==> src/rtl/ber_window_monitor.sv <==
// ber_window_monitor
// Counts bit errors (popcount of the received-XOR-expected vector) over a
// window of accepted words. At the end of each window it presents one result
// record on a valid/ready handshake. Single-shot and continuous windows are
// supported.
//
// Ports:
//   clock       system clock, rising edge
//   reset       asynchronous active-low reset
//   start       pulse: begin a measurement from IDLE
//   stop        pulse: end the current window early (final word included)
//   cont        continuous mode, sampled when a result is consumed
//   err_valid   err_word is valid this cycle
//   err_word    error vector, one bit per bit error
//   res_valid   result record available
//   res_ready   consumer accepts the result when res_valid=1
//   res_errors  saturating bit-error count of the window
//   res_words   number of words accepted in the window
//   res_alarm   res_errors >= THRESH
//   res_sat     accumulator saturated during the window
//   busy        high in MEASURE or REPORT
//   overrun     sticky: err_valid dropped while in REPORT
module ber_window_monitor #(
    parameter int DATA_W    = 8,
    parameter int WIN_WORDS = 1024,
    parameter int ERR_W     = 16,
    parameter int THRESH    = 16
) (
    input  logic              clock,
    input  logic              reset,
    input  logic              start,
    input  logic              stop,
    input  logic              cont,
    input  logic              err_valid,
    input  logic [DATA_W-1:0] err_word,
    output logic              res_valid,
    input  logic              res_ready,
    output logic [ERR_W-1:0]  res_errors,
    output logic [31:0]       res_words,
    output logic              res_alarm,
    output logic              res_sat,
    output logic              busy,
    output logic              overrun
);

    localparam int PC_W = $clog2(DATA_W + 1);

    typedef enum logic [1:0] {
        ST_IDLE    = 2'd0,
        ST_MEASURE = 2'd1,
        ST_REPORT  = 2'd2
    } state_t;

    // Number of set bits in an error vector.
    function automatic logic [PC_W-1:0] popcount(input logic [DATA_W-1:0] vec);
        logic [PC_W-1:0] cnt;
        cnt = {PC_W{1'b0}};
        for (int i = 0; i < DATA_W; i++) begin
            cnt = cnt + PC_W'(vec[i]);
        end
        return cnt;
    endfunction

    state_t             r_state;
    state_t             w_state_next;
    logic [ERR_W-1:0]   r_acc_err;
    logic [31:0]        r_acc_words;
    logic               r_acc_sat;
    logic               r_res_valid;
    logic [ERR_W-1:0]   r_res_errors;
    logic [31:0]        r_res_words;
    logic               r_res_alarm;
    logic               r_res_sat;
    logic               r_busy;
    logic               r_overrun;

    logic [PC_W-1:0]    w_pop;
    logic [ERR_W:0]     w_sum;
    logic [ERR_W-1:0]   w_err_cand;
    logic [31:0]        w_words_cand;
    logic               w_sat_cand;
    logic               w_end;
    logic               w_acc_clear;
    logic               w_acc_load;
    logic               w_res_load;
    logic               w_res_valid_next;
    logic               w_ov_set;
    logic               w_ov_clr;

    // One extra bit on the sum exposes the carry that signals saturation.
    assign w_pop        = popcount(err_word);
    assign w_sum        = {1'b0, r_acc_err} + (ERR_W + 1)'(w_pop);
    assign w_err_cand   = !err_valid ? r_acc_err :
                          (w_sum[ERR_W] ? {ERR_W{1'b1}} : w_sum[ERR_W-1:0]);
    assign w_sat_cand   = r_acc_sat | (err_valid & w_sum[ERR_W]);
    assign w_words_cand = err_valid ? (r_acc_words + 32'd1) : r_acc_words;
    // A stop with a simultaneous word still ends the window with that word counted.
    assign w_end        = (err_valid && (w_words_cand == 32'(WIN_WORDS))) || stop;

    // FSM state register.
    always_ff @(posedge clock or negedge reset) begin
        if (!reset) begin
            r_state <= ST_IDLE;
        end else begin
            r_state <= w_state_next;
        end
    end

    // Next-state and datapath control decode.
    always_comb begin
        w_state_next     = r_state;
        w_acc_clear      = 1'b0;
        w_acc_load       = 1'b0;
        w_res_load       = 1'b0;
        w_res_valid_next = r_res_valid;
        w_ov_set         = 1'b0;
        w_ov_clr         = 1'b0;
        case (r_state)
            ST_IDLE: begin
                if (start) begin
                    w_state_next = ST_MEASURE;
                    w_acc_clear  = 1'b1;
                    w_ov_clr     = 1'b1;
                end else begin
                    w_state_next = ST_IDLE;
                end
            end
            ST_MEASURE: begin
                w_acc_load = err_valid;
                if (w_end) begin
                    w_state_next     = ST_REPORT;
                    w_res_load       = 1'b1;
                    w_res_valid_next = 1'b1;
                end else begin
                    w_state_next = ST_MEASURE;
                end
            end
            ST_REPORT: begin
                w_ov_set = err_valid;
                if (r_res_valid && res_ready) begin
                    w_res_valid_next = 1'b0;
                    if (cont) begin
                        w_state_next = ST_MEASURE;
                        w_acc_clear  = 1'b1;
                    end else begin
                        w_state_next = ST_IDLE;
                    end
                end else begin
                    w_state_next = ST_REPORT;
                end
            end
            default: begin
                w_state_next     = ST_IDLE;
                w_res_valid_next = 1'b0;
            end
        endcase
    end

    // Accumulators, result record, status flags.
    always_ff @(posedge clock or negedge reset) begin
        if (!reset) begin
            r_acc_err    <= {ERR_W{1'b0}};
            r_acc_words  <= 32'd0;
            r_acc_sat    <= 1'b0;
            r_res_valid  <= 1'b0;
            r_res_errors <= {ERR_W{1'b0}};
            r_res_words  <= 32'd0;
            r_res_alarm  <= 1'b0;
            r_res_sat    <= 1'b0;
            r_busy       <= 1'b0;
            r_overrun    <= 1'b0;
        end else begin
            if (w_acc_clear) begin
                r_acc_err   <= {ERR_W{1'b0}};
                r_acc_words <= 32'd0;
                r_acc_sat   <= 1'b0;
            end else if (w_acc_load) begin
                r_acc_err   <= w_err_cand;
                r_acc_words <= w_words_cand;
                r_acc_sat   <= w_sat_cand;
            end else begin
                r_acc_err   <= r_acc_err;
                r_acc_words <= r_acc_words;
                r_acc_sat   <= r_acc_sat;
            end
            // Alarm and sat are captured with the count, never live.
            if (w_res_load) begin
                r_res_errors <= w_err_cand;
                r_res_words  <= w_words_cand;
                r_res_alarm  <= (w_err_cand >= ERR_W'(THRESH));
                r_res_sat    <= w_sat_cand;
            end else begin
                r_res_errors <= r_res_errors;
                r_res_words  <= r_res_words;
                r_res_alarm  <= r_res_alarm;
                r_res_sat    <= r_res_sat;
            end
            r_res_valid <= w_res_valid_next;
            r_busy      <= (w_state_next != ST_IDLE);
            if (w_ov_clr) begin
                r_overrun <= 1'b0;
            end else if (w_ov_set) begin
                r_overrun <= 1'b1;
            end else begin
                r_overrun <= r_overrun;
            end
        end
    end

    assign res_valid  = r_res_valid;
    assign res_errors = r_res_errors;
    assign res_words  = r_res_words;
    assign res_alarm  = r_res_alarm;
    assign res_sat    = r_res_sat;
    assign busy       = r_busy;
    assign overrun    = r_overrun;

endmodule

==> config.mk <==
export PLATFORM = ihp-sg13g2
export DESIGN_NAME = ber_window_monitor
export DESIGN_NICKNAME = d
export VERILOG_FILES = /design/src/rtl/ber_window_monitor.sv
export SDC_FILE = /design/constraint.sdc
export NUM_CORES = 1
export LEC_CHECK = 0
export ABC_AREA = 1
export BUFFER_PORTS_ARGS = -buffer_cell sg13g2_buf_2
export CORE_AREA = 18 18 193 196
export DETAILED_ROUTE_END_ITERATION = 16
export DIE_AREA = 0 0 211 214
export PLACE_DENSITY = 0.5
export SLEW_MARGIN = 20
export SYNTH_ARGS = -nofsm -noshare
export SYNTH_HDL_FRONTEND = slang
export SYNTH_SLANG_ARGS = --single-unit
==> constraint.sdc <==
create_clock -name clock -period 2.8 [get_ports clock]
set_clock_uncertainty 0.2 [all_clocks]
set_input_delay 0.28 -clock clock [delete_from_list [all_inputs] [get_ports clock]]
set_output_delay 0.28 -clock clock [all_outputs]
set_load 0.01 [all_outputs]
Word level (Yosys, flattened, before mapping)
Cells that the tools add are included.
{"block": "totals", "in_bits": 15, "out_inout_bits": 53, "reg_bits": 104, "elab_cells": 65}
{"block": "classes", "n_lt_le_gt_ge": 1, "muxes": 28, "n_reduce_logical": 8, "n_addsub": 9, "eq_ne": 5, "n_bitwise": 3}
{"operator": "32-bit 2-to-1 mux", "n": 3}
{"operator": "16-bit 2-to-1 mux", "n": 4}
{"operator": "32-bit by 1-bit adder with 32-bit output, second input constant", "n": 1}
{"operator": "32-bit by 11-bit equality test with 1-bit output, second input constant", "n": 1}
{"operator": "16-bit by 4-bit adder with 17-bit output", "n": 1}
{"operator": "4-bit by 1-bit adder with 4-bit output", "n": 4}
{"operator": "16-bit by 5-bit greater-or-equal comparator with 1-bit output, second input constant", "n": 1}
{"operator": "1-bit 2-to-1 mux", "n": 16}
{"operator": "2-bit case mux with 3 select lines", "n": 1}
{"operator": "2-bit nonzero test", "n": 3}
{"operator": "3-bit by 1-bit adder with 4-bit output", "n": 1}
{"operator": "2-bit 2-to-1 mux", "n": 2}
{"operator": "2-bit != test, second input constant", "n": 2}
{"operator": "2-bit by 1-bit adder with 3-bit output", "n": 1}
{"operator": "1-bit case mux with 3 select lines", "n": 1}
{"operator": "3-bit AND reduction", "n": 1}
{"operator": "1-bit by 1-bit adder with 2-bit output", "n": 1}
{"operator": "2-bit by 1-bit equality test with 1-bit output, second input constant", "n": 1}
{"operator": "2-bit equality test, second input constant", "n": 1}
{"operator": "1-bit logical AND", "n": 2}
{"operator": "2-bit zero test", "n": 1}
{"operator": "1-bit case mux with 2 select lines", "n": 1}
{"operator": "1-bit AND", "n": 1}
{"operator": "1-bit logical OR", "n": 1}
{"operator": "2 further kinds", "n": 2}

Logic depth before layout (Yosys ltp)
Gate-level depths: netlist of the first run.
{"block": "logic_depth", "word_depth": 12, "mapped_depth": 29, "mapped_depth_nobuf": 29}

Worst setup path before layout of the first run
Ideal clock, no wire load.
{"block": "synth_path", "path_kind": "input to register", "start": "input err_valid", "end": "register r_res_alarm (netlist: res_alarm)", "t_required_ns": 2.482, "arrival_ns": 2.603, "n_path_buf": 2, "setup_ns": 0.118, "path_stages": 19, "path_slack_ns": -0.121, "cell_sequence": "buf_16 -> nand2_2 -> nor3_2 -> nand4_1 -> nor3_2 -> nand4_1 -> nor3_2 -> nand4_1 -> nor3_2 -> nand3_1 -> xor2_1 -> nand2_1 -> nor2_2 -> nand3_1 -> a21oi_2 -> buf_8 -> nand3_1 -> nor3_2 -> nor2b_1"}
{"block": "synth_between", "elab_chain_cells": 6, "word_cells_on_any_way": 8, "classes_between": "order compare: 1; eq/ne: 1; mux: 4; reduce/logical: 2"}
{"item": "start: declaration", "line": "34", "source": "input logic err_valid,"}
{"item": "32-bit 2-to-1 mux", "line": "96", "source": "assign w_words_cand = err_valid ? (r_acc_words + 32'd1) : r_acc_words;"}
{"item": "32-bit by 11-bit equality test with 1-bit output", "line": "98", "source": "assign w_end = (err_valid && (w_words_cand == 32'(WIN_WORDS))) || stop;"}
{"item": "1-bit logical AND", "line": "98"}
{"item": "1-bit logical OR", "line": "98"}
{"item": "1-bit 2-to-1 mux", "line": "130", "source": "if (w_end) begin"}
{"item": "1-bit 2-to-1 mux", "line": "118", "source": "case (r_state)"}
{"item": "end signal: assignment", "line": "190", "source": "r_res_alarm <= (w_err_cand >= ERR_W'(THRESH));"}
{"item": "end signal: assignment", "line": "195", "source": "r_res_alarm <= r_res_alarm;"}
{"item": "end: declaration", "line": "72", "source": "logic r_res_alarm;"}
Parallel ways exist; a longest one is shown, timed or not.
A chain may end at the register's enable or synchronous reset.

Final worst setup path of the first run
{"block": "layout_path", "start": "register r_acc_words[0]", "end": "register r_res_words[21] (netlist: res_words[21])"}
{"block": "layout_between", "elab_chain_cells": 7}
{"item": "start: declaration", "line": "67", "source": "logic [31:0] r_acc_words;"}
{"item": "start signal: assignment", "line": "179", "source": "r_acc_words <= w_words_cand;"}
{"item": "start signal: assignment", "line": "183", "source": "r_acc_words <= r_acc_words;"}
{"item": "32-bit by 1-bit adder with 32-bit output", "line": "96"}
{"item": "32-bit 2-to-1 mux *", "line": "96"}
{"item": "32-bit by 11-bit equality test with 1-bit output", "line": "98"}
{"item": "1-bit logical AND", "line": "98"}
{"item": "1-bit logical OR", "line": "98"}
{"item": "1-bit 2-to-1 mux", "line": "130"}
{"item": "1-bit 2-to-1 mux", "line": "118"}
{"item": "end signal: assignment", "line": "189", "source": "r_res_words <= w_words_cand;"}
{"item": "end signal: assignment", "line": "194", "source": "r_res_words <= r_res_words;"}
{"item": "end: declaration", "line": "71", "source": "logic [31:0] r_res_words;"}
Every way passes the cells marked *; elsewhere a longest branch is shown, timed or not.

==> impl_metrics.ini, run 1 <==
[power]
ir_drop_mv = 5.01
power_density_nw_per_um2 = 418
power.leakage_nw = 1210

[route]
ant_nets = 0
drtIter0Drc = 173
drt_wl_total_um = 19200
metal4WireLength_um = 319
drtPass1Iterations = 4
vias = 4462
wl_metal2_um = 10300
routedWlPerCell_um = 24.2
viasPerCell = 5.63
routed-wl-metal3_um = 8530
drc_errors = 0

[timing]
period_minus_slack_ns = 2.74
rsz0062_at_grt = true
max_freq_mhz = 365
drv_slew = 0
drv_fanout = 1
tightestPinTransition_ns = 0.374
setup_viol = 0
maxSlewHeadroom = 0.851
hold_violations = 0
worst_slack_ns = 0.0591
fin_crit_sh = 0.979

[outcome]
violations = fanout limit
status = complete, but fails checks

[final_layout]
drive_gt1_frac = 0.223
diodes = 0
final_area_sq_um = 12200
final_nets = 802
fillers = 1918
syn_to_final_growth_pct = 26.2

[worst_setup_path]
worst-path-max-fanout = 6
crit_top_cell = nor3_2
endpoint = res_words[21]$_DFFE_PN0P_
worstReg2RegEnd = res_words[21]$_DFFE_PN0P_
critPathCaptureType = flop
cpPeakStageDelay_ns = 0.19
cp-start-kind = flop
cpMaxStageDelayCell = dfrbpq_2
crit_family = simple AND/OR/NAND/NOR gates
cp_data_arrival_time_ns = 2.74
path_depth = 24
r2r_slack_ns = 0.06
cp_cell_sequence = nand2_2 > nor3_2 > nand4_1 > nor3_2 > nand4_1 > nor3_2 > buf_1 > nand4_1 > nor3_2 > buf_2 > nand3_1 > buf_2 > inv_2 > nor2_2 > nor2_2 > nor3_2 > nand3_1 > a21oi_2 > buf_2 > buf_8 > buf_8 > buf_8 > nor2_2 > a21oi_2
r2r_start = r_acc_words[0]$_DFFE_PN0P_
crit_required_ns = 2.79
r2r_cells = 24
cp-startpoint = r_acc_words[0]$_DFFE_PN0P_
crit_buf_inv = 8
timing_worst_setup_path_type = reg -> reg

[global_routing]
grt_overflow = 0
grt-busiest-layer = Metal2
antenna_found_initial = 0
grt_usage = 0.0581
metal4_usage = 0.00219
grt_pass1_wl_um = 30400
use_metal2 = 0.140
grt_pass1_vias = 4826
use_metal3 = 0.0954
grt_max_degree = 17

[floorplanning]
die_area_sq_um = 45200
ios = 68
die_w_um = 211
die_h_um = 214
n_tap_cell = 0
rows = 46
core_area_sq_um = 30400
start_util = 0.317

[place]
dp_slack_ns = -0.209
dp_hpwl_um = 15100
portBuffers = 67
gp_congestion = 0.486
postPlaceCellArea_sq_um = 10900

[logic_synthesis]
synth-main-ff-cell = dfrbpq_1
yosysMostFrequentCell = nand2_1
synth_commonest_cells = nand2_1, dfrbpq_1, inv_1
synth_nets = 616
yosys-top-cells-area = dfrbpq_1, nand2_1, o21ai_1
yosys.area.top_type = dfrbpq_1
ys_seq_area_frac = 0.529
syn_inst = 601
syn_area_per_cell_sq_um = 16.0
synthesis.area_sq_um = 9640
synth_top_area_frac = 0.529
synth-seq-cells = 104
yosysWarnings = 1
ys_types = 28

[flow_run]
max_cap_violations = 0

[clock_tree]
clkSinkCount = 104
cts_tree = done
clockBufferDepth = 2
clock_latency_ns = 0.31
clkTransAtPathRegs_ns = 0.03
h-tree-depth = 4
numCtsBuffers = 17
clockRootBuffer = buf_8

[min_path]
hold_path.class = in -> reg
## what timing repair did
item | in CTS | in global routing
setup buffers | 15 | 13
endpoints found under the hold margin | 1 | 5
resized for setup | 13 | 41
endpoints found under the setup margin | 34 | 55
gates cloned | 0 | 0
hold buffers | 1 | 1
pin swaps | 7 | 16
## layout by cell type (no fill, tap or decap), types with 3 or more instances in the layout
cell type / count
nor2b_1: 7
buf_16: 19
nor2_1: 21
nor2_2: 34
nand2_1: 130
nand3_1: 26
buf_8: 14
buf_1: 93
a22oi_1: 4
and2_1: 3
a21oi_2: 14
buf_2: 75
nand4_1: 12
o21ai_1: 54
nor3_1: 7
inv_1: 67
dfrbpq_1: 102
a21oi_1: 25
xor2_1: 4
mux2_1: 21
nor3_2: 8
nand2_2: 6
nand2b_1: 10
xnor2_1: 23
## per-layer routing
metal   vias up  share of wire
Metal4        0          0.017
Metal2     1992           0.54
Metal5        -              0
Metal1     2422              -
Metal3       48           0.45
## worst min-delay path by stage
| stage | start | to | slack (ns) | cells past startpoint |
|---|---|---|---|---|
| global placement | r_acc_words[11]$_DFFE_PN0P_ | r_acc_words[11]$_DFFE_PN0P_ | 0.08 | 2 |
| floorplan | r_acc_words[11]$_DFFE_PN0P_ | r_acc_words[11]$_DFFE_PN0P_ | 0.07 | 2 |
| detailed placement | r_acc_words[11]$_DFFE_PN0P_ | r_acc_words[11]$_DFFE_PN0P_ | 0.08 | 2 |
| global route | res_ready | r_state[1]$_DFF_PN0_ | 0.05 | 3 |
| finish | res_ready | r_state[1]$_DFF_PN0_ | 0.06 | 3 |
| CTS | reset | res_words[13]$_DFFE_PN0P_ | 0.01 | 1 |
## where the power goes
group / switching [mW] / internal [mW]
registers: 0.124 / 2.46
clock network: 0.441 / 0.865
logic: 0.617 / 0.581
## layout make-up
class	instances	area (sq um)	area share
Sequential cell	104	5100	0.419
Multi-Input combinational cell	414	4070	0.335
Timing Repair Buffer	187	1850	0.152
Clock buffer	17	749	0.0616
Inverter	63	357	0.0294
Clock inverter	8	43.5	0.00358
## per-stage QoR
step / hold slack (ns) / total power [mW] / setup TNS [ns] / utilization / cells
after floorplan: 0.0679 / 3.26 / -5.34 / - / 601
after global placement: 0.0789 / 3.67 / -0.996 / 0.357 / 743
after detailed placement: 0.0811 / 3.70 / -7.19 / 0.357 / 743
after CTS: 0.0117 / 5.06 / -0.0615 / 0.390 / 784
after global routing: 0.0525 / 5.34 / -7.26 / 0.400 / 793
final: 0.0594 / 5.09 / 0 / 0.400 / 793
## cells by family (layout without fill, tap and decap cells)
family / count (synthesis) / after routing / share of synthesized area
compound gates: 99 / 99 / 0.0952
xor+xnor: 27 / 27 / 0.0407
buf+inv: 83 / 275 / 0.0711
flops: 104 / 104 / 0.529
mux: 21 / 21 / 0.0395
simple gates: 267 / 267 / 0.225
## registers in the layout, summed over array words and instances, names as in the netlist
signal / flops
res_valid: 1
r_acc_err: 16
r_acc_sat: 1
res_errors: 16
res_sat: 1
res_words: 32
r_acc_words: 32
busy: 1
r_state: 2
overrun: 1
res_alarm: 1
## worst register-to-register path: cells and delay by family, from the launching register on
family                 cells  stage delay (ns)
and+or+nand+nor           14             1.40
DFF                        1             0.19
AOI/OAI and AO/OA          2             0.12
buffers and inverters      8             0.70
No activity file was read; power rests on OpenSTA's default activity.
==> run 2, diff against run 1 <==
RECOVER_POWER = 50   (was default)
==> impl_metrics.ini, run 2 (synthesized netlist as in run 1, its figures left out) <==
[worst_setup_path]
crit_top_cell = nor3_2
cpPeakStageDelay_ns = 0.19
critPathCaptureType = flop
cp_data_arrival_time_ns = 2.74
worst-path-max-fanout = 6
crit_buf_inv = 8
r2r_slack_ns = 0.05
cp_cell_sequence = nand2_2 > nor3_2 > nand4_1 > nor3_2 > nand4_1 > nor3_2 > buf_1 > nand4_1 > nor3_2 > buf_2 > nand3_1 > buf_2 > inv_2 > nor2_2 > nor2_2 > nor3_2 > nand3_1 > a21oi_2 > buf_2 > buf_8 > buf_8 > buf_8 > nor2_2 > a21oi_2
crit_family = simple AND/OR/NAND/NOR gates
crit_required_ns = 2.79
cp-start-kind = flop
timing_worst_setup_path_type = reg -> reg
cpMaxStageDelayCell = dfrbpq_2

[final_layout]
syn_to_final_growth_pct = 25.1
final_cells = 793
final_nets = 802
diodes = 0
layout_common_cells = buf_1, nand2_1, dfrbpq_1
fillers = 1934
final_common_cell = buf_1
drive_gt1_frac = 0.153

[min_path]
hold_path.class = in -> reg

[power]
p_clk_frac = 0.259
power_density_nw_per_um2 = 417
internal_power_mw = 3.85
switchingPower_mw = 1.18
ir_drop_mv = 5.01
pwr-share-comb = 0.227
swShare = 0.234
power.leakage_nw = 1210
seqPwrFrac = 0.513

[timing]
period_minus_slack_ns = 2.75
fin_crit_sh = 0.982
fin_setup_tns_ns = 0
tightestPinTransition_ns = 0.372
hold_violations = 0
worst_slack_ns = 0.0507
setup_viol = 0
drv_slew = 0
whs_ns = 0.0637
maxSlewHeadroom = 0.852
drv_fanout = 1
rsz0062_at_grt = true
max_freq_mhz = 364

[floorplanning]
n_tap_cell = 0
rows = 46
die_area_sq_um = 45200
core_area_sq_um = 30400
die_h_um = 214
die_w_um = 211
ios = 68
start_util = 0.317

[flow_run]
max_cap_violations = 0

[place]
dp_hpwl_um = 15100
portBuffers = 67
dp_cells = 743
gp_congestion = 0.486
dp_slack_ns = -0.209

[global_routing]
grt-busiest-layer = Metal2
grt_pass1_vias = 4826
metal4_usage = 0.00219
antenna_found_initial = 0
grt_overflow = 0
grt_usage = 0.0581
use_metal2 = 0.140
grt_max_degree = 17
grt_pass1_wl_um = 30400
use_metal3 = 0.0954

[clock_tree]
cts_tree = done
h-tree-depth = 4
clockRootBuffer = buf_8
clkSinkCount = 104
numCtsBuffers = 17
clkTransAtPathRegs_ns = 0.03
clockBufferDepth = 2
clock_latency_ns = 0.31

[outcome]
violations = fanout limit
status = complete, but fails checks

[route]
ant_nets = 0
drtIter0Drc = 156
vias = 4480
routedWlPerCell_um = 24.1
drtPass1Iterations = 4
viasPerCell = 5.65
drt_wl_total_um = 19100
drc_errors = 0
[run 2: cell count changes in the layout (fill, tap and decap cells not counted)]
cell | before | now
buf_1 | 93 | 149
buf_2 | 75 | 19
[run 2: timing repair]
| item | 4_1_cts | 5_1_grt |
|---|---|---|
| setup buffers | 15 | 13 |
| hold endpoints to repair | 1 | 5 |
| setup endpoints to repair | 34 | 55 |
| pin swaps | 7 | 16 |
| hold buffers | 1 | 1 |
| gates resized for setup | 13 | 41 |
| cloned | 0 | 0 |
[run 2: final timing paths]
kind,startpoint,end,cells after the start
worst max-delay path,r_acc_words[0]$_DFFE_PN0P_,res_words[21]$_DFFE_PN0P_,24
worst min-delay path,res_ready,r_state[1]$_DFF_PN0_,3
worst max register to register,r_acc_words[0]$_DFFE_PN0P_,res_words[21]$_DFFE_PN0P_,24
worst min register to register,overrun$_DFFE_PN0P_,overrun$_DFFE_PN0P_,2
max in group asynchronous,reset,r_acc_err[4]$_DFFE_PN0P_,5
min in group asynchronous,reset,res_words[13]$_DFFE_PN0P_,2
[run 2: area by class of cell]
type	count	area (sq um)	area share
clock inverter	8	43.5	0.00361
timing repair buffer	187	1740	0.145
sequential	104	5100	0.423
multi-input combinational	414	4070	0.337
clock buffer	17	749	0.0621
inverter	63	357	0.0296
[run 2: tightest hold or removal path, delay by kind of cell]
kind            cells  cell delay [ns]
compound gates      1             0.13
buf+inv             1             0.06
simple gates        1             0.06
[run 2: power by group through the flow]
stage | clock, mW | combinational (mW) | sequential, mW
floorplan | 0 | 0.628 | 2.63
global placement | 0 | 1.07 | 2.60
detailed placement | 0 | 1.10 | 2.60
CTS | 1.34 | 1.14 | 2.58
global route | 1.40 | 1.28 | 2.61
finish | 1.30 | 1.14 | 2.58
[run 2: through the flow]
stage | power (mW) | cell area [sq um] | utilization
after floorplan | 3.26 | 9790 | -
after global placement | 3.67 | 10900 | 0.357
after detailed placement | 3.70 | 10900 | 0.357
after CTS | 5.06 | 11900 | 0.390
after global routing | 5.29 | 12100 | 0.397
final | 5.03 | 12100 | 0.397
[run 2: routing by layer]
| layer | up-vias | wire [um] |
|---|---|---|
| Metal5 | - | 0 |
| Metal4 | 0 | 334 |
| Metal3 | 58 | 8550 |
| Metal2 | 1998 | 10300 |
| Metal1 | 2424 | - |
==> run 3, diff against run 2 <==
CTS_BUF_LIST = sg13g2_buf_8   (was default)
==> impl_metrics.ini, run 3 (synthesized netlist as in run 1, its figures left out) <==
[outcome]
status = complete, but fails checks
violations = fanout limit

[timing]
fin_setup_tns_ns = 0
max_freq_mhz = 364
maxSlewHeadroom = 0.855
tightestPinTransition_ns = 0.363
fin_crit_sh = 0.980
period_minus_slack_ns = 2.75
setup_viol = 0
hold_violations = 0
drv_fanout = 1
rsz0062_at_grt = true
worst_slack_ns = 0.0548
drv_slew = 0

[global_routing]
grt_max_degree = 17
grt_pass1_wl_um = 30200
grt_pass1_vias = 4798
grt_usage = 0.0578
grt_overflow = 0
antenna_found_initial = 0

[route]
drtIter0Drc = 165
drt_wl_total_um = 19300
drc_errors = 0
ant_nets = 0
viasPerCell = 5.68
drtPass1Iterations = 4
routedWlPerCell_um = 24.4
vias = 4498

[floorplanning]
die_area_sq_um = 45200
ios = 68
core_area_sq_um = 30400
n_tap_cell = 0
die_h_um = 214
rows = 46
die_w_um = 211
start_util = 0.317

[worst_setup_path]
crit_required_ns = 2.72
r2r_start = r_acc_words[0]$_DFFE_PN0P_
r2r_cells = 21
worstReg2RegEnd = res_words[28]$_DFFE_PN0P_
critPathCaptureType = flop
worst-path-max-fanout = 7
cp_data_arrival_time_ns = 2.66
cp-start-kind = flop
timing_worst_setup_path_type = reg -> reg
r2r_slack_ns = 0.05
endpoint = res_words[28]$_DFFE_PN0P_
cp-startpoint = r_acc_words[0]$_DFFE_PN0P_

[power]
ir_drop_mv = 4.38
power.leakage_nw = 1210
power_density_nw_per_um2 = 390

[place]
dp_slack_ns = -0.209
gp_congestion = 0.486
dp_hpwl_um = 15100
dp_cells = 743
portBuffers = 67

[final_layout]
drive_gt1_frac = 0.176
layout_common_cells = buf_1, nand2_1, dfrbpq_1
diodes = 0
syn_to_final_growth_pct = 24.3
final_cells = 792
final_common_cell = buf_1
final_nets = 801
fillers = 1958

[clock_tree]
numCtsBuffers = 17
clockBufferDepth = 2
cts_tree = done
clockRootBuffer = buf_8
h-tree-depth = 4
clkTransAtPathRegs_ns = 0.03
clkSinkCount = 104
clock_latency_ns = 0.24

[min_path]
hold_path.class = in -> reg

[flow_run]
max_cap_violations = 0
[run 3: changes by cell type in the layout (fill, tap and decap cells not counted), moves of 7 or more]
cell     previous run  this run
a21oi_1            25        16
a21oi_2            14        23
buf_1             149       136
buf_16             19        12
buf_2              19        31
buf_8              14        24
[run 3: power by group]
part           internal (mW)  switching (mW)
logic                  0.628           0.644
registers               2.46           0.122
clock network          0.451           0.369
total                   3.54            1.14
[run 3: area by class of cell]
cell class	count	area, sq um	share of cell area
Clock inverter	8	43.5	0.00364
Sequential cell	104	5100	0.426
Timing Repair Buffer	186	1980	0.165
Clock buffer	17	401	0.0335
Multi-Input combinational cell	414	4110	0.343
Inverter	63	352	0.0294
[run 3: per-layer routing]
layer | wire length [um] | track usage
Metal3 | 8710 | 0.0956
Metal2 | 10300 | 0.139
Metal5 | 0 | 0
Metal4 | 307 | 0.00219
[run 3: what timing repair did]
| action | 4_1_cts | 5_1_grt |
|---|---|---|
| pin swaps | 6 | 16 |
| setup buffers | 11 | 17 |
| gates resized for setup | 14 | 53 |
| hold buffers | 0 | 0 |
| endpoints found under the setup margin | 33 | 60 |
[run 3: worst max-delay path: stages, from the launching register on]
cell      delay, ns
dfrbpq_2       0.19
nand2_2        0.06
nor3_2         0.10
nand4_1        0.15
nor3_2         0.12
nand4_1        0.16
nor3_2         0.15
buf_2          0.12
nand4_1        0.09
buf_2          0.12
nor3_2         0.11
xnor2_1        0.13
nand2_1        0.07
nor2_1         0.06
nand2_1        0.07
nor2_2         0.06
nand3_1        0.12
a21oi_2        0.13
buf_2          0.12
buf_8          0.09
buf_16         0.08
mux2_1         0.15
[run 3: worst min-delay path by stage]
stage,startpoint,to,depth (start not counted)
2_1_floorplan,r_acc_words[11]$_DFFE_PN0P_,r_acc_words[11]$_DFFE_PN0P_,2
3_3_place_gp,r_acc_words[11]$_DFFE_PN0P_,r_acc_words[11]$_DFFE_PN0P_,2
3_5_place_dp,r_acc_words[11]$_DFFE_PN0P_,r_acc_words[11]$_DFFE_PN0P_,2
4_1_cts,start,overrun$_DFFE_PN0P_,4
5_1_grt,start,overrun$_DFFE_PN0P_,4
6_report,start,overrun$_DFFE_PN0P_,4
[run 3: stage by stage]
step                      instance area [sq um]   util  power, mW  hold WS [ns]
after global routing                      12000  0.394       4.92        0.0659
final                                     12000  0.394       4.67        0.0748
after detailed placement                  10900  0.357       3.70        0.0811
after CTS                                 11500  0.378       4.57        0.0509
after global placement                    10900  0.357       3.67        0.0789
after floorplan                            9790      -       3.26        0.0679
